This run uses the ASAP7 PDK with modified .lib files. The gates' delay, capacitance and power values were changed, so the results differ from those of the original ASAP7. The other PDK files (.lef, .gds, wire RC) are unchanged.

$ cat src/rtl/enemy_fire_sched_pkg.sv
// enemy_fire_sched shared types and screen geometry.
// Optional x-tracking build switch for this block: AIM_TRACK_EN.
package enemy_fire_sched_pkg;

  localparam int COORD_W     = 10;
  localparam int SCREEN_W_PX = 640;
  localparam int SCREEN_H_PX = 480;

  typedef logic [COORD_W-1:0] coord_t;

endpackage

$ cat src/rtl/enemy_fire_sched_if.sv
// Requester-side fire bus: level requests, spawn coords, grant pulse.
// Packed coords: requester i uses [10i+9:10i].
interface enemy_fire_sched_if #(
  parameter int N_REQ = 4
);
  import enemy_fire_sched_pkg::*;

  logic [N_REQ-1:0]         fire_req;
  logic [COORD_W*N_REQ-1:0] fire_x;
  logic [COORD_W*N_REQ-1:0] fire_y;
  logic [N_REQ-1:0]         fire_gnt;

  modport master (
    output fire_req, fire_x, fire_y,
    input  fire_gnt
  );

  modport slave (
    input  fire_req, fire_x, fire_y,
    output fire_gnt
  );

endinterface

$ cat src/rtl/enemy_fire_sched_rr_arbiter.sv
// Combinational round-robin pick: first request at or after ptr.
// Scan wraps modulo N; nothing is granted while en is low.
module rr_arbiter #(
  parameter int N  = 4,
  parameter int IW = (N > 1) ? $clog2(N) : 1
) (
  input  logic [N-1:0]  req,
  input  logic [IW-1:0] ptr,
  input  logic          en,
  output logic [N-1:0]  gnt,
  output logic [IW-1:0] idx
);

  logic          found;
  logic [IW-1:0] cand;
  int            j;

  // walk the N candidates starting at ptr, keep the first requester
  always_comb begin
    gnt   = '0;
    idx   = '0;
    found = 1'b0;
    cand  = '0;
    j     = 0;
    for (int k = 0; k < N; k++) begin
      j    = (int'(ptr) + k) % N;
      cand = IW'(j);
      if (en && !found && req[cand]) begin
        found     = 1'b1;
        gnt[cand] = 1'b1;
        idx       = cand;
      end
    end
  end

endmodule

$ cat src/rtl/enemy_fire_sched.sv
// Enemy projectile pool: round-robin fire grants with global cooldown.
// Define AIM_TRACK_EN to steer live shots toward player_x on each step.
module enemy_fire_sched
  import enemy_fire_sched_pkg::*;
#(
  parameter int N_REQ    = 4,
  parameter int N_SLOT   = 4,
  parameter int COOLDOWN = 64,
  parameter int SCREEN_H = SCREEN_H_PX
) (
  input  logic                      clk_4,
  input  logic                      clr,
  input  logic                      play,
  input  logic                      step,
  enemy_fire_sched_if.slave         fire,
  input  logic [COORD_W-1:0]        player_x,
  input  logic [N_SLOT-1:0]         destroy,
  output logic [N_SLOT-1:0]         slot_active,
  output logic [COORD_W*N_SLOT-1:0] slot_x,
  output logic [COORD_W*N_SLOT-1:0] slot_y,
  output logic                      pool_full,
  output logic [7:0]                shots_fired
);

  localparam int IW = (N_REQ > 1) ? $clog2(N_REQ) : 1;
  localparam int SW = (N_SLOT > 1) ? $clog2(N_SLOT) : 1;
  localparam int CW = (COOLDOWN > 1) ? $clog2(COOLDOWN) : 1;

  localparam coord_t          Y_LAST   = coord_t'(SCREEN_H - 1);
  localparam logic [IW-1:0]   PTR_LAST = IW'(N_REQ - 1);
  localparam logic [CW-1:0]   CD_LOAD  = CW'(COOLDOWN - 1);

  coord_t            fx [N_REQ];
  coord_t            fy [N_REQ];
  logic [N_SLOT-1:0] act_q, act_d;
  coord_t            x_q [N_SLOT];
  coord_t            x_d [N_SLOT];
  coord_t            y_q [N_SLOT];
  coord_t            y_d [N_SLOT];
  logic [IW-1:0]     ptr_q, ptr_d, w_idx;
  logic [CW-1:0]     cd_q, cd_d;
  logic [7:0]        shots_q, shots_d;
  logic [N_REQ-1:0]  gnt_q, gnt_w;
  logic              pool_q;
  logic              grant_ok;
  logic              free_found;
  logic [SW-1:0]     free_idx;
  logic              unused_px;

  assign unused_px = ^player_x;

  assign grant_ok = play && (cd_q == '0) &&
                    (|fire.fire_req) && !(&act_q);

  rr_arbiter #(
    .N  (N_REQ),
    .IW (IW)
  ) u_arb (
    .req (fire.fire_req),
    .ptr (ptr_q),
    .en  (grant_ok),
    .gnt (gnt_w),
    .idx (w_idx)
  );

  // split the packed spawn buses into per-requester coords
  always_comb begin
    for (int i = 0; i < N_REQ; i++) begin
      fx[i] = fire.fire_x[i*COORD_W +: COORD_W];
      fy[i] = fire.fire_y[i*COORD_W +: COORD_W];
    end
  end

  // lowest-index free slot, from pre-edge occupancy only
  always_comb begin
    free_found = 1'b0;
    free_idx   = '0;
    for (int j = 0; j < N_SLOT; j++) begin
      if (!free_found && !act_q[j]) begin
        free_found = 1'b1;
        free_idx   = SW'(j);
      end
    end
  end

  // next state: load on grant, else destroy beats step
  always_comb begin
    act_d   = act_q;
    x_d     = x_q;
    y_d     = y_q;
    ptr_d   = ptr_q;
    cd_d    = (cd_q != '0) ? cd_q - 1'b1 : '0;
    shots_d = shots_q;
    if (grant_ok) begin
      ptr_d   = (w_idx == PTR_LAST) ? '0 : w_idx + 1'b1;
      cd_d    = CD_LOAD;
      shots_d = shots_q + 8'd1;
    end
    for (int j = 0; j < N_SLOT; j++) begin
      if (grant_ok && free_idx == SW'(j)) begin
        act_d[j] = 1'b1;
        x_d[j]   = fx[w_idx];
        y_d[j]   = fy[w_idx];
      end else if (act_q[j] && destroy[j]) begin
        act_d[j] = 1'b0;
        x_d[j]   = '0;
        y_d[j]   = '0;
      end else if (act_q[j] && step) begin
        if (y_q[j] >= Y_LAST) begin
          act_d[j] = 1'b0;
          x_d[j]   = '0;
          y_d[j]   = '0;
        end else begin
          y_d[j] = y_q[j] + 1'b1;
`ifdef AIM_TRACK_EN
          if (player_x > x_q[j])
            x_d[j] = x_q[j] + 1'b1;
          else if (player_x < x_q[j])
            x_d[j] = x_q[j] - 1'b1;
`endif
        end
      end
    end
    if (!play) begin
      act_d   = '0;
      ptr_d   = '0;
      cd_d    = '0;
      shots_d = '0;
      for (int j = 0; j < N_SLOT; j++) begin
        x_d[j] = '0;
        y_d[j] = '0;
      end
    end
  end

  // state registers; play=0 clears through the _d path
  always_ff @(posedge clk_4 or negedge clr) begin
    if (!clr) begin
      act_q   <= '0;
      ptr_q   <= '0;
      cd_q    <= '0;
      shots_q <= '0;
      gnt_q   <= '0;
      pool_q  <= 1'b0;
      for (int j = 0; j < N_SLOT; j++) begin
        x_q[j] <= '0;
        y_q[j] <= '0;
      end
    end else begin
      act_q   <= act_d;
      ptr_q   <= ptr_d;
      cd_q    <= cd_d;
      shots_q <= shots_d;
      gnt_q   <= gnt_w;
      pool_q  <= &act_d;
      for (int j = 0; j < N_SLOT; j++) begin
        x_q[j] <= x_d[j];
        y_q[j] <= y_d[j];
      end
    end
  end

  // repack slot coordinates onto the output buses
  always_comb begin
    slot_x = '0;
    slot_y = '0;
    for (int j = 0; j < N_SLOT; j++) begin
      slot_x[j*COORD_W +: COORD_W] = x_q[j];
      slot_y[j*COORD_W +: COORD_W] = y_q[j];
    end
  end

  assign fire.fire_gnt = gnt_q;
  assign slot_active   = act_q;
  assign pool_full     = pool_q;
  assign shots_fired   = shots_q;

endmodule

$ cat src/flat_wrapper.sv
// flat-port wrapper written by rule: the top's interface ports become plain ports
module enemy_fire_sched_flat import enemy_fire_sched_pkg::*;
#(
  parameter int N_REQ    = 4,
  parameter int N_SLOT   = 4,
  parameter int COOLDOWN = 64,
  parameter int SCREEN_H = SCREEN_H_PX
)
  (clk_4, clr, play, step, player_x, destroy, slot_active, slot_x, slot_y, pool_full, shots_fired, fire_fire_req, fire_fire_x, fire_fire_y, fire_fire_gnt);
  enemy_fire_sched_if #(.N_REQ(N_REQ)) fire_i ();
  input  logic clk_4;
  input  logic clr;
  input  logic play;
  input  logic step;
  input  logic [COORD_W-1:0] player_x;
  input  logic [N_SLOT-1:0] destroy;
  output logic [N_SLOT-1:0] slot_active;
  output logic [COORD_W*N_SLOT-1:0] slot_x;
  output logic [COORD_W*N_SLOT-1:0] slot_y;
  output logic pool_full;
  output logic [7:0] shots_fired;
  input wire logic [$bits(fire_i.fire_req)-1:0] fire_fire_req;
  input wire logic [$bits(fire_i.fire_x)-1:0] fire_fire_x;
  input wire logic [$bits(fire_i.fire_y)-1:0] fire_fire_y;
  output wire logic [$bits(fire_i.fire_gnt)-1:0] fire_fire_gnt;
  assign fire_i.fire_req = fire_fire_req;
  assign fire_i.fire_x = fire_fire_x;
  assign fire_i.fire_y = fire_fire_y;
  assign fire_fire_gnt = fire_i.fire_gnt;
  enemy_fire_sched #(.N_REQ(N_REQ), .N_SLOT(N_SLOT), .COOLDOWN(COOLDOWN), .SCREEN_H(SCREEN_H)) u_core (.clk_4(clk_4), .clr(clr), .play(play), .step(step), .fire(fire_i), .player_x(player_x), .destroy(destroy), .slot_active(slot_active), .slot_x(slot_x), .slot_y(slot_y), .pool_full(pool_full), .shots_fired(shots_fired));
endmodule
$ cat config.mk
export PLATFORM = asap7
export DESIGN_NAME = enemy_fire_sched_flat
export DESIGN_NICKNAME = d
export VERILOG_FILES = /design/src/rtl/enemy_fire_sched_pkg.sv /design/src/rtl/enemy_fire_sched_if.sv /design/src/rtl/enemy_fire_sched_rr_arbiter.sv /design/src/rtl/enemy_fire_sched.sv /design/src/flat_wrapper.sv
export SDC_FILE = /design/constraint.sdc
export NUM_CORES = 1
export LEC_CHECK = 0
export ABC_AREA = 1
export BC_NLDM_LIB_FILES = /design/modified/asap7sc7p5t_AO_RVT_FF_nldm_211120.lib /design/modified/asap7sc7p5t_INVBUF_RVT_FF_nldm_220122.lib /design/modified/asap7sc7p5t_OA_RVT_FF_nldm_211120.lib /design/modified/asap7sc7p5t_SIMPLE_RVT_FF_nldm_211120.lib /design/modified/asap7sc7p5t_SEQ_RVT_FF_nldm_220123.lib
export BUFFER_PORTS_ARGS = -buffer_cell BUFx2_ASAP7_75t_R
export CAP_MARGIN = 0
export CORE_MARGIN = 1
export CORE_UTILIZATION = 40
export CORNER = BC
export CTS_CLUSTER_DIAMETER = 40
export CTS_CLUSTER_SIZE = 20
export DETAILED_ROUTE_END_ITERATION = 8
export GPL_TIMING_DRIVEN = 0
export PLACE_DENSITY = 0.75
export RECOVER_POWER = 50
export REMOVE_ABC_BUFFERS = 1
export SLEW_MARGIN = 5
export SYNTH_ARGS = -nofsm -noshare
export SYNTH_HDL_FRONTEND = slang
export SYNTH_SLANG_ARGS = --single-unit
export TNS_END_PERCENT = 30
$ cat constraint.sdc
# times in ps, capacitances in fF
create_clock -name clk_4 -period 350 [get_ports clk_4]
set_input_delay 35 -clock clk_4 [delete_from_list [all_inputs] [get_ports clk_4]]
set_output_delay 35 -clock clk_4 [all_outputs]
set_load 1 [all_outputs]
$ cat asap7_excerpts/config.mk
# From asap7/config.mk (excerpt)
# A value set with ?= is a default, which the design's own settings replace.
export DONT_USE_CELLS          = *x1p*_ASAP7* *xp*_ASAP7*
export DONT_USE_CELLS          += SDF* ICG*
export PLACE_DENSITY ?= 0.60
export MIN_ROUTING_LAYER       ?= M2
export MIN_CLK_ROUTING_LAYER   ?= M4
export MAX_ROUTING_LAYER       ?= M7
$ cat asap7_excerpts/tech.lef
# From asap7/lef/asap7_tech_1x_201209.lef (excerpt)
LAYER M2
  TYPE ROUTING ;
  DIRECTION HORIZONTAL ;
  WIDTH 0.018 ;
  PITCH 0.045 0.036 ;
END M2
LAYER M3
  TYPE ROUTING ;
  DIRECTION VERTICAL ;
  PITCH 0.036 ;
  WIDTH 0.018 ;
END M3
LAYER M4
  TYPE ROUTING ;
  DIRECTION HORIZONTAL ;
  PITCH 0.048 ;
  WIDTH 0.024 ;
END M4
LAYER M5
  TYPE ROUTING ;
  DIRECTION VERTICAL ;
  PITCH 0.048 ;
  WIDTH 0.024 ;
END M5
LAYER M6
  TYPE ROUTING ;
  DIRECTION HORIZONTAL ;
  PITCH 0.064 ;
  WIDTH 0.032 ;
END M6
LAYER M7
  TYPE ROUTING ;
  DIRECTION VERTICAL ;
  PITCH 0.064 ;
  WIDTH 0.032 ;
  TYPE ROUTING ;
  DIRECTION VERTICAL ;
END M7
# From asap7/lef/asap7sc7p5t_28_R_1x_220121a.lef (excerpt)
SITE asap7sc7p5t
  CLASS CORE ;
  SIZE 0.054 BY 0.270 ;
END asap7sc7p5t
$ cat asap7_excerpts/setRC.tcl
# From asap7/setRC.tcl (excerpt)
# kohm/um and fF/um, for estimates until the routed wires are extracted.
set_layer_rc -layer M2 -resistance 4.62311E-02 -capacitance 1.84542E-01
set_layer_rc -layer M3 -resistance 3.63251E-02 -capacitance 1.53955E-01
set_layer_rc -layer M4 -resistance 2.03083E-02 -capacitance 1.89434E-01
set_layer_rc -layer M5 -resistance 1.93005E-02 -capacitance 1.71593E-01
set_layer_rc -layer M6 -resistance 1.18619E-02 -capacitance 1.76146E-01
set_layer_rc -layer M7 -resistance 1.25311E-02 -capacitance 1.47030E-01
set_wire_rc -signal -resistance 3.23151E-02 -capacitance 1.73323E-01
set_wire_rc -clock -resistance 5.13971E-02 -capacitance 1.44549E-01
$ cat asap7_excerpts/modified/cells.lib
/* Modified .lib (not the original ASAP7 values) */
/* Excerpt of the modified library that the flow read. Cells: for some kinds of gate, the type with
   the most total area after synthesis of the first run. It also covers part of the worst setup path
   after synthesis of the first run. Delay tables are given for some arcs of that path, cut to the
   rows and columns near its slews and loads. Where several tables fit an arc's edges, the slowest
   sets its delay; tables that set no delay on this path are left out. Further tables are examples,
   with their first few index points only. All files have the units and conditions of the first.
   Everything else is left out. */
/* /design/modified/asap7sc7p5t_AO_RVT_FF_nldm_211120.lib (modified) */
library (asap7sc7p5t_AO_RVT_FF_nldm_211120) {
  delay_model : table_lookup;
  capacitive_load_unit (1,ff);
  leakage_power_unit : "1pW";
  time_unit : "1ps";
  voltage_unit : "1V";
  nom_voltage : 0.77;
  lu_table_template (delay_template_7x7_x1) {
    variable_1 : input_net_transition;
    variable_2 : total_output_net_capacitance;
  }
  power_lut_template (power_template_7x7_x1) {
    variable_1 : input_transition_time;
    variable_2 : total_output_net_capacitance;
  }
  cell (AOI211x1_ASAP7_75t_R) {
    area : 0.17496;
    pin (Y) {
      direction : output;
      function : "(!A1 * !B * !C) + (!A2 * !B * !C)";
      max_capacitance : 46.08;
      timing () {
        related_pin : "B";
        timing_sense : negative_unate;
        timing_type : combinational;
        when : "(!A1 * A2 * !C)";
        cell_fall (delay_template_7x7_x1) {
          index_1 ("20, 40");
          index_2 ("1.44, 2.88");
          values ( \
            "11.6244, 15.1831", \
            "15.1313, 19.7922" \
          );
        }
      }
    }
    pin (A1) {
      direction : input;
      capacitance : 0.815035;
      rise_capacitance : 0.807319;
      fall_capacitance : 0.815035;
    }
    pin (A2) {
      direction : input;
      capacitance : 0.88733;
      rise_capacitance : 0.873256;
      fall_capacitance : 0.88733;
    }
    pin (B) {
      direction : input;
      capacitance : 0.867815;
      rise_capacitance : 0.853298;
      fall_capacitance : 0.867815;
    }
    pin (C) {
      direction : input;
      capacitance : 0.943115;
      rise_capacitance : 0.943115;
      fall_capacitance : 0.941647;
    }
  }
  cell (AOI21x1_ASAP7_75t_R) {
    area : 0.11664;
    leakage_power () {
      value : 114.725;
    }
    pin (Y) {
      direction : output;
      function : "(!A1 * !B) + (!A2 * !B)";
      max_capacitance : 23.04;
      internal_power () {
        related_pin : "B";
        when : "(!A1 * !A2)";
        rise_power (power_template_7x7_x1) {
          index_1 ("5, 10");
          index_2 ("0.36, 0.72, 1.44");
          values ( \
            "0.376768, 0.382315, 0.38808", \
            "0.370427, 0.373505, 0.378934" \
          );
        }
      }
    }
    pin (A1) {
      direction : input;
      capacitance : 1.10341;
      rise_capacitance : 1.08872;
      fall_capacitance : 1.10341;
    }
    pin (A2) {
      direction : input;
      capacitance : 0.969895;
      rise_capacitance : 0.969068;
      fall_capacitance : 0.969895;
    }
    pin (B) {
      direction : input;
      capacitance : 1.10504;
      rise_capacitance : 1.10504;
      fall_capacitance : 1.10283;
    }
  }
}
/* /design/modified/asap7sc7p5t_INVBUF_RVT_FF_nldm_220122.lib (modified) */
library (asap7sc7p5t_INVBUF_RVT_FF_nldm_211120) {
  lu_table_template (delay_template_7x7_x1) {
    variable_1 : input_net_transition;
    variable_2 : total_output_net_capacitance;
  }
  cell (BUFx2_ASAP7_75t_R) {
    area : 0.0729;
    leakage_power () {
      value : 144.384;
    }
    pin (Y) {
      direction : output;
      function : "A";
      max_capacitance : 92.16;
    }
    pin (A) {
      direction : input;
      capacitance : 0.652057;
      rise_capacitance : 0.652057;
      fall_capacitance : 0.651678;
    }
  }
  cell (BUFx3_ASAP7_75t_R) {
    area : 0.08748;
    pin (Y) {
      direction : output;
      function : "A";
      max_capacitance : 92.16;
      timing () {
        related_pin : "A";
        timing_sense : positive_unate;
        timing_type : combinational;
        cell_rise (delay_template_7x7_x1) {
          index_1 ("5, 10, 20");
          index_2 ("5.76, 11.52");
          values ( \
            "12.4497, 16.5421", \
            "13.6016, 17.6881", \
            "15.7037, 19.757" \
          );
        }
      }
    }
    pin (A) {
      direction : input;
      capacitance : 0.78367;
      rise_capacitance : 0.783504;
      fall_capacitance : 0.78367;
    }
  }
  cell (INVx1_ASAP7_75t_R) {
    area : 0.04374;
    leakage_power () {
      value : 30.6592;
    }
    pin (Y) {
      direction : output;
      function : "!A";
      max_capacitance : 46.08;
      timing () {
        related_pin : "A";
        timing_sense : negative_unate;
        timing_type : combinational;
        cell_fall (delay_template_7x7_x1) {
          index_1 ("10, 20, 40");
          index_2 ("0.72, 1.44, 2.88");
          values ( \
            "7.74266, 10.3971, 14.8943", \
            "9.74823, 13.3099, 18.8102", \
            "12.2498, 17.0519, 24.4895" \
          );
        }
      }
    }
    pin (A) {
      direction : input;
      capacitance : 0.683716;
      rise_capacitance : 0.683678;
      fall_capacitance : 0.683716;
    }
  }
}
/* /design/modified/asap7sc7p5t_OA_RVT_FF_nldm_211120.lib (modified) */
library (asap7sc7p5t_OA_RVT_FF_nldm_211120) {
  lu_table_template (delay_template_7x7_x1) {
    variable_1 : input_net_transition;
    variable_2 : total_output_net_capacitance;
  }
  power_lut_template (power_template_7x7_x1) {
    variable_1 : input_transition_time;
    variable_2 : total_output_net_capacitance;
  }
  cell (OAI21x1_ASAP7_75t_R) {
    area : 0.11664;
    leakage_power () {
      value : 79.6699;
    }
    pin (Y) {
      direction : output;
      function : "(!A1 * !A2) + (!B)";
      max_capacitance : 46.08;
      timing () {
        related_pin : "A2";
        timing_sense : negative_unate;
        timing_type : combinational;
        cell_rise (delay_template_7x7_x1) {
          index_1 ("10, 20");
          index_2 ("0.72, 1.44");
          values ( \
            "8.00522, 9.73836", \
            "9.66629, 11.646" \
          );
        }
      }
      internal_power () {
        related_pin : "B";
        when : "(!A1 * A2)";
        rise_power (power_template_7x7_x1) {
          index_1 ("5, 10, 20");
          index_2 ("0.72, 1.44");
          values ( \
            "0.564897, 0.57582", \
            "0.551811, 0.558402", \
            "0.551967, 0.556969" \
          );
        }
      }
    }
    pin (A1) {
      direction : input;
      capacitance : 1.2516;
      rise_capacitance : 1.2516;
      fall_capacitance : 1.23717;
    }
    pin (A2) {
      direction : input;
      capacitance : 1.08971;
      rise_capacitance : 1.08839;
      fall_capacitance : 1.08971;
    }
    pin (B) {
      direction : input;
      capacitance : 1.39268;
      rise_capacitance : 1.39205;
      fall_capacitance : 1.39268;
    }
  }
}
/* /design/modified/asap7sc7p5t_SIMPLE_RVT_FF_nldm_211120.lib (modified) */
library (asap7sc7p5t_SIMPLE_RVT_FF_nldm_250407) {
  lu_table_template (delay_template_7x7) {
    variable_1 : input_net_transition;
    variable_2 : total_output_net_capacitance;
  }
  cell (AND2x2_ASAP7_75t_R) {
    area : 0.08748;
    cell_leakage_power : 79.5089;
    leakage_power () {
      value : 79.5089;
    }
    pin (Y) {
      direction : output;
      function : "(A * B)";
      max_capacitance : 92.16;
    }
    pin (A) {
      direction : input;
      capacitance : 0.639046;
      rise_capacitance : 0.639046;
      fall_capacitance : 0.626287;
    }
    pin (B) {
      direction : input;
      capacitance : 0.652022;
      rise_capacitance : 0.651037;
      fall_capacitance : 0.652022;
    }
  }
  cell (AND3x1_ASAP7_75t_R) {
    area : 0.08748;
    pin (Y) {
      direction : output;
      function : "(A * B * C)";
      max_capacitance : 46.08;
      timing () {
        related_pin : "A";
        timing_sense : positive_unate;
        timing_type : combinational;
        cell_rise (delay_template_7x7) {
          index_1 ("5, 10, 20, 40");
          index_2 ("0.72, 1.44, 2.88, 5.76");
          values ( \
            "13.9499, 16.2171, 20.0886, 27.0433", \
            "15.062, 17.3167, 21.1821, 28.1477", \
            "17.2665, 19.533, 23.4106, 30.3722", \
            "20.236, 22.5252, 26.5027, 33.6053" \
          );
        }
      }
    }
    pin (A) {
      direction : input;
      capacitance : 0.738254;
      rise_capacitance : 0.737237;
      fall_capacitance : 0.738254;
    }
    pin (B) {
      direction : input;
      capacitance : 0.692065;
      rise_capacitance : 0.692065;
      fall_capacitance : 0.679442;
    }
    pin (C) {
      direction : input;
      capacitance : 0.729321;
      rise_capacitance : 0.729321;
      fall_capacitance : 0.71583;
    }
  }
  cell (NAND2x1_ASAP7_75t_R) {
    area : 0.08748;
    cell_leakage_power : 78.1344;
    leakage_power () {
      value : 78.1344;
    }
    pin (Y) {
      direction : output;
      function : "(!A) + (!B)";
      max_capacitance : 46.08;
      timing () {
        related_pin : "A";
        timing_sense : negative_unate;
        timing_type : combinational;
        cell_rise (delay_template_7x7) {
          index_1 ("5, 10, 20");
          index_2 ("0.72, 1.44");
          values ( \
            "11.3222, 14.2455", \
            "13.7152, 16.656", \
            "17.9497, 21.4487" \
          );
        }
      }
    }
    pin (A) {
      direction : input;
      capacitance : 0.960292;
      rise_capacitance : 0.960292;
      fall_capacitance : 0.930326;
    }
    pin (B) {
      direction : input;
      capacitance : 0.961689;
      rise_capacitance : 0.960257;
      fall_capacitance : 0.961689;
    }
  }
  cell (NOR2x1_ASAP7_75t_R) {
    area : 0.08748;
    cell_leakage_power : 56.8824;
    leakage_power () {
      value : 56.8824;
    }
    pin (Y) {
      direction : output;
      function : "(!A * !B)";
      max_capacitance : 46.08;
    }
    pin (A) {
      direction : input;
      capacitance : 0.893341;
      rise_capacitance : 0.863255;
      fall_capacitance : 0.893341;
    }
    pin (B) {
      direction : input;
      capacitance : 0.905436;
      rise_capacitance : 0.905436;
      fall_capacitance : 0.903829;
    }
  }
  cell (NOR2x2_ASAP7_75t_R) {
    area : 0.1458;
    pin (Y) {
      direction : output;
      function : "(!A * !B)";
      max_capacitance : 92.16;
      timing () {
        related_pin : "B";
        timing_sense : negative_unate;
        timing_type : combinational;
        cell_fall (delay_template_7x7) {
          index_1 ("10, 20");
          index_2 ("1.44, 2.88, 5.76");
          values ( \
            "7.71155, 9.8298, 13.6016", \
            "9.56044, 12.3617, 16.8491" \
          );
        }
      }
    }
    pin (A) {
      direction : input;
      capacitance : 1.72881;
      rise_capacitance : 1.6718;
      fall_capacitance : 1.72881;
    }
    pin (B) {
      direction : input;
      capacitance : 1.8258;
      rise_capacitance : 1.8258;
      fall_capacitance : 1.82234;
    }
  }
  cell (OR2x2_ASAP7_75t_R) {
    area : 0.08748;
    cell_leakage_power : 115.343;
    leakage_power () {
      value : 115.343;
    }
    pin (Y) {
      direction : output;
      function : "(A) + (B)";
      max_capacitance : 92.16;
      timing () {
        related_pin : "A";
        timing_sense : positive_unate;
        timing_type : combinational;
        cell_rise (delay_template_7x7) {
          index_1 ("5, 10");
          index_2 ("1.44, 2.88");
          values ( \
            "13.2838, 15.4743", \
            "14.7353, 16.92" \
          );
        }
      }
    }
    pin (A) {
      direction : input;
      capacitance : 0.556895;
      rise_capacitance : 0.544666;
      fall_capacitance : 0.556895;
    }
    pin (B) {
      direction : input;
      capacitance : 0.554881;
      rise_capacitance : 0.554881;
      fall_capacitance : 0.554327;
    }
  }
  cell (TIEHIx1_ASAP7_75t_R) {
    area : 0.04374;
    cell_leakage_power : 1.41835;
    leakage_power () {
      value : 1.41835;
    }
    pin (H) {
      direction : output;
      function : "1";
    }
  }
  cell (XOR2x2_ASAP7_75t_R) {
    area : 0.16038;
    cell_leakage_power : 244.466;
    leakage_power () {
      value : 244.466;
    }
    pin (Y) {
      direction : output;
      function : "(A * !B) + (!A * B)";
      max_capacitance : 92.16;
      timing () {
        related_pin : "A";
        timing_sense : non_unate;
        timing_type : combinational;
        cell_rise (delay_template_7x7) {
          index_1 ("5, 10, 20");
          index_2 ("1.44, 2.88");
          values ( \
            "33.5634, 37.3197", \
            "35.6954, 39.4577", \
            "39.4032, 43.1687" \
          );
        }
      }
    }
    pin (A) {
      direction : input;
      capacitance : 1.06553;
      rise_capacitance : 0.983029;
      fall_capacitance : 1.06553;
    }
    pin (B) {
      direction : input;
      capacitance : 1.15746;
      rise_capacitance : 1.15746;
      fall_capacitance : 1.15046;
    }
  }
}
/* /design/modified/asap7sc7p5t_SEQ_RVT_FF_nldm_220123.lib (modified) */
library (asap7sc7p5t_SEQ_RVT_FF_nldm_220123) {
  lu_table_template (delay_template_7x7) {
    variable_1 : input_net_transition;
    variable_2 : total_output_net_capacitance;
  }
  power_lut_template (passive_power_template_7x1) {
    variable_1 : input_transition_time;
  }
  cell (DFFASRHQNx1_ASAP7_75t_R) {
    area : 0.37908;
    leakage_power () {
      value : 339.394;
    }
    pin (QN) {
      direction : output;
      function : "IQN";
      max_capacitance : 46.08;
      timing () {
        related_pin : "CLK";
        timing_sense : non_unate;
        timing_type : rising_edge;
        cell_fall (delay_template_7x7) {
          index_1 ("5, 10");
          index_2 ("5.76, 11.52, 23.04");
          values ( \
            "82.8932, 105.731, 146.498", \
            "85.1496, 107.986, 148.718" \
          );
        }
      }
    }
    pin (CLK) {
      direction : input;
      capacitance : 0.432711;
      rise_capacitance : 0.432711;
      fall_capacitance : 0.432544;
      internal_power () {
        when : "(!D * !RESETN * !SETN * !QN)";
        rise_power (passive_power_template_7x1) {
          index_1 ("5, 10, 20");
          values ( \
            "0.270945, 0.267025, 0.263227" \
          );
        }
      }
    }
    pin (D) {
      direction : input;
      capacitance : 0.536149;
      rise_capacitance : 0.536149;
      fall_capacitance : 0.533639;
    }
    pin (RESETN) {
      direction : input;
      capacitance : 0.690502;
      rise_capacitance : 0.690502;
      fall_capacitance : 0.688261;
    }
    pin (SETN) {
      direction : input;
      capacitance : 1.00144;
      rise_capacitance : 0.999415;
      fall_capacitance : 1.00144;
    }
    ff (IQN,IQNN) {
      clear : "!SETN";
      clocked_on : "CLK";
      next_state : "!D";
      preset : "!RESETN";
    }
  }
}
The following results are with the modified .lib, not the original.
# Use of the excerpt's cells after synthesis of the first run
# synth_cell_usage
cell	n	area_um2
DFFASRHQNx1	105	39.803
OAI21x1	166	19.362
AOI21x1	76	8.865
INVx1	169	7.392
AND2x2	53	4.636
NOR2x1	46	4.024
XOR2x2	23	3.689
AND3x1	41	3.587
BUFx2	32	2.333
NOR2x2	15	2.187
NAND2x1	12	1.050
BUFx3	7	0.612
AOI211x1	3	0.525
OR2x2	3	0.262
TIEHIx1	1	0.044
types not in the excerpt (16)	106	10.745
total	858	109.117

# Slew, load and delay along the worst setup path after synthesis of the first run
# No wires, ideal clock.
# synth_launch
path_kind	reg2reg
launch_clock_arrival_ps	0.0
# synth_path_arcs
cell	pins	edges	input_slew_ps	fanout	load_cap_fF	arc_delay_ps	t_out_ps
DFFASRHQNx1	CLK -> QN	rise -> fall	0.0	6	6.07	81.9	81.9
INVx2	A -> Y	fall -> rise	61.6	5	4.77	29.6	111.4
AOI211x1	B -> Y	rise -> fall	36.4	2	1.59	15.0	126.4
NOR2x1	B -> Y	fall -> rise	22.6	3	2.15	15.6	142.0
AND3x1	A -> Y	rise -> rise	20.7	1	0.78	17.6	159.6
BUFx3	A -> Y	rise -> rise	8.7	9	7.32	14.4	174.0
AND3x1	A -> Y	rise -> rise	13.6	2	1.55	18.4	192.4
INVx1	A -> Y	rise -> fall	12.5	1	1.10	9.8	202.2
AOI21x1	A1 -> Y	fall -> rise	11.4	4	4.22	16.3	218.5
BUFx2	A -> Y	rise -> rise	27.5	10	13.00	26.7	245.2
OAI21x1	B -> Y	rise -> fall	31.9	1	1.10	11.3	256.5
AOI21x1	B -> Y	fall -> rise	13.5	1	1.83	12.0	268.5
NOR2x2	B -> Y	rise -> fall	15.9	4	4.36	13.5	281.9
OAI21x1	A2 -> Y	fall -> rise	17.8	1	0.54	8.8	290.8
# synth_capture
arrival_ps	290.8
t_required_ps	327.7
slack_ps	36.9

The following results are with the modified .lib, not the original.
==> results of run 1 <==
metrics by stage:
stage | TNS, ps | power [µW] | cell area, µm² | hold WS [ps]
2_1_floorplan | -13086 | 1236 | 110.6 | 10.15
3_3_place_gp | -19385 | 1435 | 127.8 | 54.78
3_5_place_dp | -10028 | 1442 | 129.7 | 27.24
4_1_cts | 0 | 1671 | 133.3 | 4.029
5_1_grt | -4.963 | 1752 | 134.3 | 5.981
6_report | 0 | 1687 | 134.3 | 7.162
cells in the final DEF, fill, tap and decap left out, drive strengths merged:
master | Yosys | routed
AO31 | 1 | 1
AO22 | 1 | 1
AO32 | 4 | 4
AND4 | 5 | 5
AOI211 | 3 | 3
NAND2 | 13 | 13
OA21 | 25 | 25
INV | 174 | 178
XOR2 | 23 | 23
CKINVDC | 0 | 3
AO21 | 51 | 51
AND3 | 41 | 41
NOR2 | 61 | 61
TIEHI | 1 | 105
NOR3 | 1 | 1
OAI21 | 166 | 167
BUF | 40 | 227
AOI21 | 76 | 76
XNOR2 | 5 | 5
AND2 | 54 | 54
OR2 | 3 | 3
AO221 | 3 | 3
DFFASRHQN | 105 | 105
OA211 | 1 | 1
OA22 | 1 | 1
final cells by class:
| class | count | share of cell area |
|---|---|---|
| clock buffer | 9 | 0.006840 |
| clock inverter | 7 | 0.009772 |
| tie | 105 | 0.03420 |
| timing repair buffer | 218 | 0.1280 |
| sequential | 105 | 0.2964 |
| tap | 120 | 0.02606 |
| multi-input combinational | 539 | 0.4406 |
| inverter | 174 | 0.05809 |
critical path: cells and delay by family (launching register included):
kind,cells,cell delay (ps)
AO/OA/AOI/OAI,2,39
flip-flops,1,73
AND/OR/NAND/NOR,6,154
buffers and inverters,2,44
metal layers:
layer / up-vias / track usage / part of all wire / wire [µm]
M1: 3251 / - / - / -
M2: 4726 / 0.2261 / 0.36 / 1004
M3: 572 / 0.1892 / 0.47 / 1314
M4: 79 / 0.04626 / 0.14 / 387
M5: 0 / 0.01901 / 0.025 / 68
M6: 0 / 0 / 0 / 0
M7: - / 0 / 0 / 0
how the worst max path moves through the flow:
stage,to,slack [ps],cells after the start
after detailed placement,u_core.slot_y[39],-127,12
after CTS,u_core.slot_x[22],1,9
after floorplan,u_core.slot_x[29],-161,11
final,u_core.slot_y[10],7,10
after global routing,u_core.slot_x[10],-0.9,15
after global placement,u_core.slot_x[39],-239,11
registers in the layout, indices dropped and copies added (netlist names):
name and flops:
u_core.cd_q 6, u_core.fire.fire_gnt 4, u_core.pool_full 1, u_core.ptr_q 2, u_core.shots_fired 8, u_core.slot_active 4
u_core.slot_x 40, u_core.slot_y 40
kinds of logic (layout without fill, tap and decap cells):
group / count (synthesis) / in the layout / share of synthesized area
xor gates and xnor gates: 28 / 28 / 0.04115
buffers and inverters: 214 / 408 / 0.09874
and+or+nand+nor: 178 / 178 / 0.1531
other: 1 / 105 / 0.0004009
AOI/OAI and AO/OA: 332 / 333 / 0.3418
DFF: 105 / 105 / 0.3648
power by group through the flow:
stage               Sequential, µW  Clock [µW]  Combinational (µW)
global placement               458           0                 977
detailed placement             458           0                 984
finish                         435         221                1030
global route                   440         235                1080
CTS                            437         224                1010
floorplan                      447           0                 788
timing repair:
action,4_1_cts,5_1_grt
setup buffers,6,13
endpoints found under the setup margin,84,54
hold buffers,3,0
pin swaps,2,3
resized for setup,14,4
hold endpoints to repair,18,0
cloned,1,0
==> flow_metrics.env, run 1 <==
export IMPL_status="finished, final reports clean"
export IMPL_critPathLaunch="u_core.cd_q[1]"
export IMPL_synth_largest_area_cell="DFFASRHQNx1"
export IMPL_required_ps=371
export IMPL_rows=60
export IMPL_start_util=0.4090
export IMPL_pwr_share_clk=0.131
export IMPL_hold_viol=0
export IMPL_synth_cell_type_count=31
export IMPL_syn_to_final_growth_pct=23.06
export IMPL_grt_max_degree=55
export IMPL_cts_tree="built"
export IMPL_multi_input_area_um2=59.17
export IMPL_yosysMostFrequentCell="INVx1"
export IMPL_p_sw_frac=0.4855
export IMPL_grt_first_pass_wirelength_um=4236
export IMPL_final_instance_count_excl_fill=1277
export IMPL_clock_latency_ps=39
export IMPL_fp_dieH_um=18.52
export IMPL_powerDensity_nw_per_um2=12570
export IMPL_cts_clk_slew_worst_paths_ps=19
export IMPL_max_clock_freq_ghz=2.916
export IMPL_coreArea_um2=266.8
export IMPL_slew_headroom=0.5156
export IMPL_hpwlAfterDp_um=2138
export IMPL_avgViaCountPerCell=6.756
export IMPL_n_antenna_cell=0
export IMPL_synth_async_sr_flop_share=1.000
export IMPL_critPathMaxStageDelay_ps=73
export IMPL_cts_sinks=105
export IMPL_synth_flop_cell="DFFASRHQNx1"
export IMPL_r2r_cells=10
export IMPL_maxSlewViolCount=0
export IMPL_cts_root_buf="BUFx4"
export IMPL_clockBufferDepth=2
export IMPL_wl_per_cell_um=2.173
export IMPL_die_w_um=18.52
export IMPL_hp_class="input pin to async pin"
export IMPL_ys_ff_latch=105
export IMPL_setup_viol=0
export IMPL_grt_usage=0.09777
export IMPL_crit_path_max_fanout=19
export IMPL_drc=0
export IMPL_rr_endpoint="u_core.slot_y[10]"
export IMPL_syn_inst=858
export IMPL_dp_worst_setup_slack_ps=-127.4
export IMPL_fin_crit_sh=0.9798
export IMPL_cp_arrival_ps=364
export IMPL_ant_nets=0
export IMPL_grt_overflow_total=0
export IMPL_htreeDepth=3
export IMPL_drt_iter0_markers=148
export IMPL_pwr_share_comb=0.611
export IMPL_r2r_slack_ps=7
export IMPL_min_period_ps=342.9
export IMPL_final_util=0.5033
export IMPL_io_pins=199
export IMPL_fill_cells=1447
export IMPL_ir_drop_mv=6.539
export IMPL_worst_slack_ps=7.084
export IMPL_crit_type="register to register"
export IMPL_yosys_warnings=1
export IMPL_port_buffers=188
export IMPL_maxCapViolations=0
export IMPL_dp_cells=1238
export IMPL_drive_gt1_frac=0.3284
export IMPL_die_area_um2=342.8
export IMPL_seq_power_share=0.258
export IMPL_synthDominantCellAreaShare=0.3648
export IMPL_ff_latch_area_um2=39.80
export IMPL_synth_area_um2=109.1
export IMPL_tightestPinTransition_ps=155.0
export IMPL_synth_common_cells="INVx1, OAI21x1, DFFASRHQNx1"
export IMPL_intPower_uw=868.2
export IMPL_grt_pass1_vias=7843
export IMPL_critPathCaptureType="register"
export IMPL_cp_cell_sequence="AND2x2 -> AND4x2 -> AND2x4 -> AND3x4 -> INVx5 -> NAND2x2 -> AOI21x1 -> BUFx12f -> AND2x2 -> AOI21x1"
export IMPL_r2r_start="u_core.cd_q[1]"
export IMPL_ys_seq_area_frac=0.3648
export IMPL_numCtsBuffers=9
export IMPL_synth_top_cells_by_area="DFFASRHQNx1, OAI21x1, AOI21x1"
export IMPL_finClkSkew_ps=3.402
export IMPL_wl_um=2775
export IMPL_p_switching_uw=819.2
export IMPL_crit_slowest_cell="DFFASRHQNx1"
export IMPL_p_leak_uw=0.09367
export IMPL_drtPass1Iterations=4
export IMPL_routabilityCongestion=0.5765
export IMPL_final_net_count=1254
export IMPL_startpoint_type="register"
export IMPL_vias=8628
export IMPL_syn_avg_cell_area_um2=0.1272
(Power assumes the default switching activity.)
==> run 2, diff against run 1 <==
clock period = 320 ps   (was 350 ps; I/O delays follow)
The following results are with the modified .lib, not the original.
==> run 2 against run 1 <==
  * Sequential power up 9.0%
  * Fmax up 7.6%
  * Non-clock buffer count up 29
  * Via count up 3.9%
  * Global-route usage up 0.29 points
  * Critical endpoint unchanged
  * Largest cell class unchanged
==> flow_metrics.env, run 2 (synthesized netlist as in run 1, its figures left out) <==
export IMPL_status="finished, final reports clean"
export IMPL_rr_endpoint="u_core.slot_y[10]"
export IMPL_htreeDepth=3
export IMPL_cts_clk_slew_worst_paths_ps=20
export IMPL_numCtsBuffers=9
export IMPL_ff_latch_area_um2=39.80
export IMPL_drt_iter0_markers=137
export IMPL_worst_slack_ps=1.268
export IMPL_slew_headroom=0.5719
export IMPL_critPathCaptureType="register"
export IMPL_r2r_cells=11
export IMPL_finClkSkew_ps=3.748
export IMPL_ir_drop_mv=7.586
export IMPL_cts_root_buf="BUFx4"
export IMPL_r2r_start="u_core.cd_q[1]"
export IMPL_path_delay_family="simple AND/OR/NAND/NOR gates"
export IMPL_maxSlewViolCount=0
export IMPL_grt_pass1_vias=7971
export IMPL_hpwlAfterDp_um=2138
export IMPL_min_period_ps=318.7
export IMPL_die_w_um=18.52
export IMPL_grt_first_pass_wirelength_um=4344
export IMPL_tightestPinTransition_ps=137.0
export IMPL_seq_power_share=0.246
export IMPL_fin_area_um2=138.7
export IMPL_intPower_uw=995.6
export IMPL_max_clock_freq_ghz=3.137
export IMPL_drive_gt1_frac=0.3561
export IMPL_layout_commonest_cell="BUFx2"
export IMPL_r2r_slack_ps=1
export IMPL_hp_class="input pin to async pin"
export IMPL_clockBufferDepth=2
export IMPL_drc=0
export IMPL_final_net_count=1285
export IMPL_cts_sinks=105
export IMPL_fp_dieH_um=18.52
export IMPL_setup_viol=0
export IMPL_p_leak_uw=0.1019
export IMPL_final_util=0.5198
export IMPL_cp_arrival_ps=340
export IMPL_grt_usage=0.1006
export IMPL_coreArea_um2=266.8
export IMPL_avgViaCountPerCell=6.855
export IMPL_maxCapViolations=0
export IMPL_ant_nets=0
export IMPL_fill_cells=1423
export IMPL_grt_overflow_total=0
export IMPL_grt_max_degree=55
export IMPL_n_antenna_cell=0
export IMPL_clock_latency_ps=40
export IMPL_dp_worst_setup_slack_ps=-157.4
export IMPL_required_ps=341
export IMPL_startpoint_type="register"
export IMPL_start_util=0.4090
export IMPL_critPathMaxStageDelay_ps=61
export IMPL_cts_tree="built"
export IMPL_path_buf_inv=3
export IMPL_wl_m3_um=1379
export IMPL_die_area_um2=342.8
export IMPL_drtPass1Iterations=4
export IMPL_final_cell_mix="BUFx2, OAI21x1, INVx1"
export IMPL_rows=60
export IMPL_crit_slowest_cell="DFFASRHQNx1"
export IMPL_fin_crit_sh=0.9960
export IMPL_crit_type="register to register"
export IMPL_syn_to_final_growth_pct=27.11
export IMPL_cp_cell_sequence="BUFx3 -> AND2x2 -> AND4x2 -> AND2x4 -> AND3x4 -> CKINVDCx8 -> NAND2x2 -> AOI21x1 -> BUFx12f -> AND2x2 -> AOI21x1"
export IMPL_io_pins=199
export IMPL_m2_length_um=1007
export IMPL_multi_input_area_um2=59.98
export IMPL_pwr_share_clk=0.127
export IMPL_vias=8966
export IMPL_p_sw_frac=0.4824
export IMPL_pwr_share_comb=0.627
export IMPL_tns_ps=0
export IMPL_wl_m4_um=464
export IMPL_rsz0062_at_grt="true"
export IMPL_wl_per_cell_um=2.235
export IMPL_crit_path_max_fanout=19
export IMPL_p_switching_uw=928.0
export IMPL_place_area_um2=129.7
export IMPL_wl_um=2923
export IMPL_port_buffers=188
export IMPL_powerDensity_nw_per_um2=13870
export IMPL_hold_viol=0
export IMPL_routabilityCongestion=0.5765
-- run 2: cell count changes in the layout (fill, tap and decap cells not counted), sizes merged --
| cell | before | now |
|---|---|---|
| CKINVDC | 3 | 4 |
| INV | 178 | 177 |
| BUF | 227 | 256 |
| AO21 | 51 | 53 |
-- run 2: cell type report --
class,instances,area share
tie cells,105,0.03311
repair buffers,247,0.1480
multi-input cells,541,0.4325
inverters,174,0.05813
flip-flops and latches,105,0.2870
clock buffers,9,0.006622
clock inverters,7,0.009461
well taps,120,0.02523
-- run 2: layer usage --
metal	up-vias	part of all wire	GRT usage
M1	3317	-	-
M2	4865	0.34	0.2330
M3	703	0.47	0.1933
M4	81	0.16	0.04978
M5	0	0.025	0.01913
M6	0	0	0
M7	-	0	0
-- run 2: through the flow --
step	cells	total power [µW]	hold WS (ps)
final	1308	1924	3.341
after global routing	1308	1993	3.163
after CTS	1286	1864	1.029
after detailed placement	1238	1577	24.24
after global placement	1230	1569	51.78
after floorplan	922	1352	7.152
-- run 2: worst max-delay path by stage --
| stage | slack (ps) | depth (start not counted) | start | to |
|---|---|---|---|---|
| after floorplan | -191 | 11 | u_core.ptr_q[0] | u_core.slot_x[29] |
| after global placement | -269 | 11 | u_core.ptr_q[0] | u_core.slot_x[39] |
| after detailed placement | -157 | 12 | u_core.ptr_q[0] | u_core.slot_y[39] |
| after CTS | 0.1 | 9 | u_core.slot_active[2] | u_core.slot_y[9] |
| after global routing | -3 | 15 | u_core.ptr_q[0] | u_core.slot_y[37] |
| final | 1 | 11 | u_core.cd_q[1] | u_core.slot_y[10] |
-- run 2: power by group through the flow --
stage	Combinational (µW)	Sequential (µW)	Clock [µW]
finish	1210	474	243
global route	1260	479	258
CTS	1150	473	245
detailed placement	1080	501	0
global placement	1070	501	0
floorplan	862	489	0
-- run 2: timing repair --
item,CTS,global route
pin swaps,5,37
gates resized for setup,21,25
setup endpoints to repair,84,80
setup buffers,26,17
endpoints found under the hold margin,18,0
cloned,3,5
hold buffers,3,0
-- run 2: tightest hold or removal path, cell delays in order --
cell   delay, ps
BUFx2          8
BUFx2          9
BUFx2          9
BUFx2         19
==> run 3, diff against run 2 <==
CTS_CLUSTER_SIZE = unset   (was 20)
SYNTH_HIERARCHICAL = 1   (was unset)
SYNTH_MINIMUM_KEEP_SIZE = 0   (was unset)
The following results are with the modified .lib, not the original.
==> run 3 against run 2 <==
  * The run now ends with negative setup slack unresolved
  * Area after synthesis increased by 3.2%
  * Fmax decreased by 8.2%
  * Sequential cell count unchanged
  * Core utilization decreased by 0.86 points
  * Highest routed layer unchanged
  * Worst hold slack improved by 0.39 ps
  * Via count increased by 3.5%
  * First-iteration DRC count increased by 23%
  * Die area increased by 2.9%
  * Non-clock buffer count decreased by 5
  * Sequential power decreased by 33%
  * Largest power group unchanged
  * Combinational power decreased by 7%
  * Clock power increased by 15%
==> flow_metrics.env, run 3 <==
export IMPL_synth_top_cells_by_area="DFFASRHQNx1, OAI21x1, AND2x2"
export IMPL_syn_inst=898
export IMPL_r2r_slack_ps=-27
export IMPL_tightestPinTransition_ps=149.8
export IMPL_maxCapViolations=0
export IMPL_p_sw_frac=0.4837
export IMPL_die_area_um2=352.7
export IMPL_ant_nets=0
export IMPL_syn_to_final_growth_pct=25.14
export IMPL_hold_viol=0
export IMPL_required_ps=339
export IMPL_crit_type="register to register"
export IMPL_fp_dieH_um=18.78
export IMPL_status="complete, but fails checks"
export IMPL_grt_util_m4=0.02589
export IMPL_grt_overflow_total=0
export IMPL_rr_endpoint="u_core/slot_y[8]"
export IMPL_r2r_start="u_core/ptr_q[0]"
export IMPL_ys_ff_latch=105
export IMPL_violations="negative setup slack"
export IMPL_synthAdderAreaFrac=0
export IMPL_fin_crit_sh=1.085
export IMPL_p_leak_uw=0.1100
export IMPL_synth_compound_area_share=0.2893
export IMPL_pwr_share_comb=0.654
export IMPL_dp_cells=1275
export IMPL_synth_area_um2=112.6
export IMPL_powerDensity_nw_per_um2=12240
export IMPL_rows=61
export IMPL_io_pins=199
export IMPL_final_net_count=1324
export IMPL_htreeDepth=3
export IMPL_grt_usage=0.1022
export IMPL_endpoint="u_core/slot_y[8]"
export IMPL_worst_slack_ps=-27.06
export IMPL_start_util=0.4085
export IMPL_cts_clk_slew_worst_paths_ps=19
export IMPL_finClkSkew_ps=3.401
export IMPL_clockBufferDepth=2
export IMPL_drt_iter0_markers=168
export IMPL_synth_largest_area_cell="DFFASRHQNx1"
export IMPL_rsz0062_at_grt="true"
export IMPL_min_period_ps=347.1
export IMPL_crit_path_max_fanout=11
export IMPL_pwr_share_clk=0.162
export IMPL_synth_xor_area_frac=0.03715
export IMPL_setup_viol=80
export IMPL_critPathCaptureType="register"
export IMPL_avgViaCountPerCell=6.880
export IMPL_seq_power_share=0.184
export IMPL_synthDominantCellAreaShare=0.3534
export IMPL_p_switching_uw=834.7
export IMPL_critPathLaunch="u_core/ptr_q[0]"
export IMPL_routabilityCongestion=0.5535
export IMPL_whs_ps=3.733
export IMPL_synth_common_cells="INVx1, AND2x2, DFFASRHQNx1, OAI21x1, OA21x2"
export IMPL_grt_max_degree=57
export IMPL_hpwlAfterDp_um=2114
export IMPL_wl_um=2991
export IMPL_port_buffers=188
export IMPL_final_instance_count_excl_fill=1349
export IMPL_syn_avg_cell_area_um2=0.1254
export IMPL_layout_commonest_cell="BUFx2"
export IMPL_drtPass1Iterations=4
export IMPL_cp_arrival_ps=366
export IMPL_wl_per_cell_um=2.217
export IMPL_coreArea_um2=275.7
export IMPL_final_cell_mix="BUFx2, INVx1, OAI21x1"
export IMPL_drive_gt1_frac=0.4540
export IMPL_tns_ps=-1684
export IMPL_ys_seq_area_frac=0.3534
export IMPL_intPower_uw=890.8
export IMPL_numCtsBuffers=9
export IMPL_synth_flop_cell="DFFASRHQNx1"
export IMPL_n_antenna_cell=0
export IMPL_startpoint_type="register"
export IMPL_dp_worst_setup_slack_ps=-341.3
export IMPL_synth_async_sr_flop_share=1.000
export IMPL_top_usage_layer="M2"
export IMPL_clock_latency_ps=39
export IMPL_cts_tree="built"
export IMPL_synthSimpleGateAreaFrac=0.2194
export IMPL_ir_drop_mv=3.475
export IMPL_vias=9281
export IMPL_hp_class="input pin to async pin"
export IMPL_synth_cell_type_count=37
export IMPL_grt_first_pass_wirelength_um=4505
export IMPL_max_clock_freq_ghz=2.881
export IMPL_yosysMostFrequentCell="INVx1"
export IMPL_die_w_um=18.78
export IMPL_synth_comb_area_leader="compound AO/OA/AOI/OAI gates"
export IMPL_r2r_cells=18
export IMPL_use_m2=0.2425
export IMPL_drc=0
export IMPL_cts_root_buf="BUFx4"
export IMPL_maxSlewViolCount=0
export IMPL_slew_headroom=0.5320
export IMPL_finalPower_uw=1726
export IMPL_grt_pass1_vias=8338
export IMPL_grt_m3_usage=0.2084
export IMPL_cts_sinks=105
export IMPL_yosys_warnings=34
-- run 3: changes by cell type in the layout (fill, tap and decap cells not counted), moves of 12 or more --
cell     before  now
INVx1       165  115
NOR2x1       37   54
INVx2         5   47
AND2x2       51  105
AOI21x1      76   58
OR3x1         0   36
AND3x1       38   19
OA21x2       25   72
NOR2x2       24   12
OAI21x1     167  106
-- run 3: worst min-delay path by stage --
stage | cells after the start | endpoint
4_1_cts | 5 | u_core/fire.fire_gnt[1]
6_report | 5 | u_core/fire.fire_gnt[3]
2_1_floorplan | 0 | u_core/cd_q[0]
3_3_place_gp | 4 | u_core/slot_active[0]
3_5_place_dp | 1 | u_core/fire.fire_gnt[1]
5_1_grt | 5 | u_core/fire.fire_gnt[1]
-- run 3: layer usage --
| layer | wire (µm) | share of wire |
|---|---|---|
| M2 | 1127 | 0.38 |
| M3 | 1449 | 0.48 |
| M4 | 325 | 0.11 |
| M5 | 88 | 0.029 |
| M6 | 0 | 0 |
| M7 | 0 | 0 |
-- run 3: cell families after synthesis --
logic type,Yosys count
compound gates,295
other cells,1
flops,105
buf+inv,210
xor+xnor,26
simple gates,261
-- run 3: critical path, cell delays in order (launching register included) --
cell and delay [ps]:
DFFASRHQNx1 68, INVx3 16, BUFx6f 12, INVx8 8, NOR2x2 11, NOR2x2 13
INVx3 10, NOR2x1 11, OAI21x1 14, NOR2x2 11, NAND2x2 21, AOI21x1 13
BUFx6f 15, INVx13 14, AND2x2 15, OA22x2 20, AND4x1 22, AOI21x1 8
OAI21x1 9
-- run 3: power by group through the flow --
stage | registers, µW | logic [µW] | clock network (µW)
after floorplan | 323 | 746 | 0
after global placement | 327 | 916 | 0
after detailed placement | 328 | 929 | 0
after CTS | 318 | 1090 | 283
after global routing | 321 | 1170 | 294
final | 318 | 1130 | 280
-- run 3: timing repair --
item,CTS,global route
resized for setup,81,24
setup buffers,40,6
pin swaps,48,13
setup endpoints to repair,86,81
hold endpoints to repair,49,0
hold buffers,4,0
cloned,7,2
-- run 3: area by class of cell --
cell class,instances,area [µm²]
Tap cell,122,3.558
Fill cell,1497,134.8
Tie cell,105,4.593
Sequential cell,105,39.80
Clock inverter,4,0.3353
Clock buffer,12,1.823
Timing Repair inverter,5,0.6269
Timing Repair Buffer,242,19.42
Inverter,170,8.733
Multi-Input combinational cell,584,62.05
-- run 3: metrics by stage --
step / utilization / cell area [µm²]
3_3_place_gp: 0.4748 / 130.9
3_5_place_dp: 0.4779 / 131.8
5_1_grt: 0.5112 / 140.9
2_1_floorplan: - / 113.7
4_1_cts: 0.5091 / 140.4
6_report: 0.5112 / 140.9
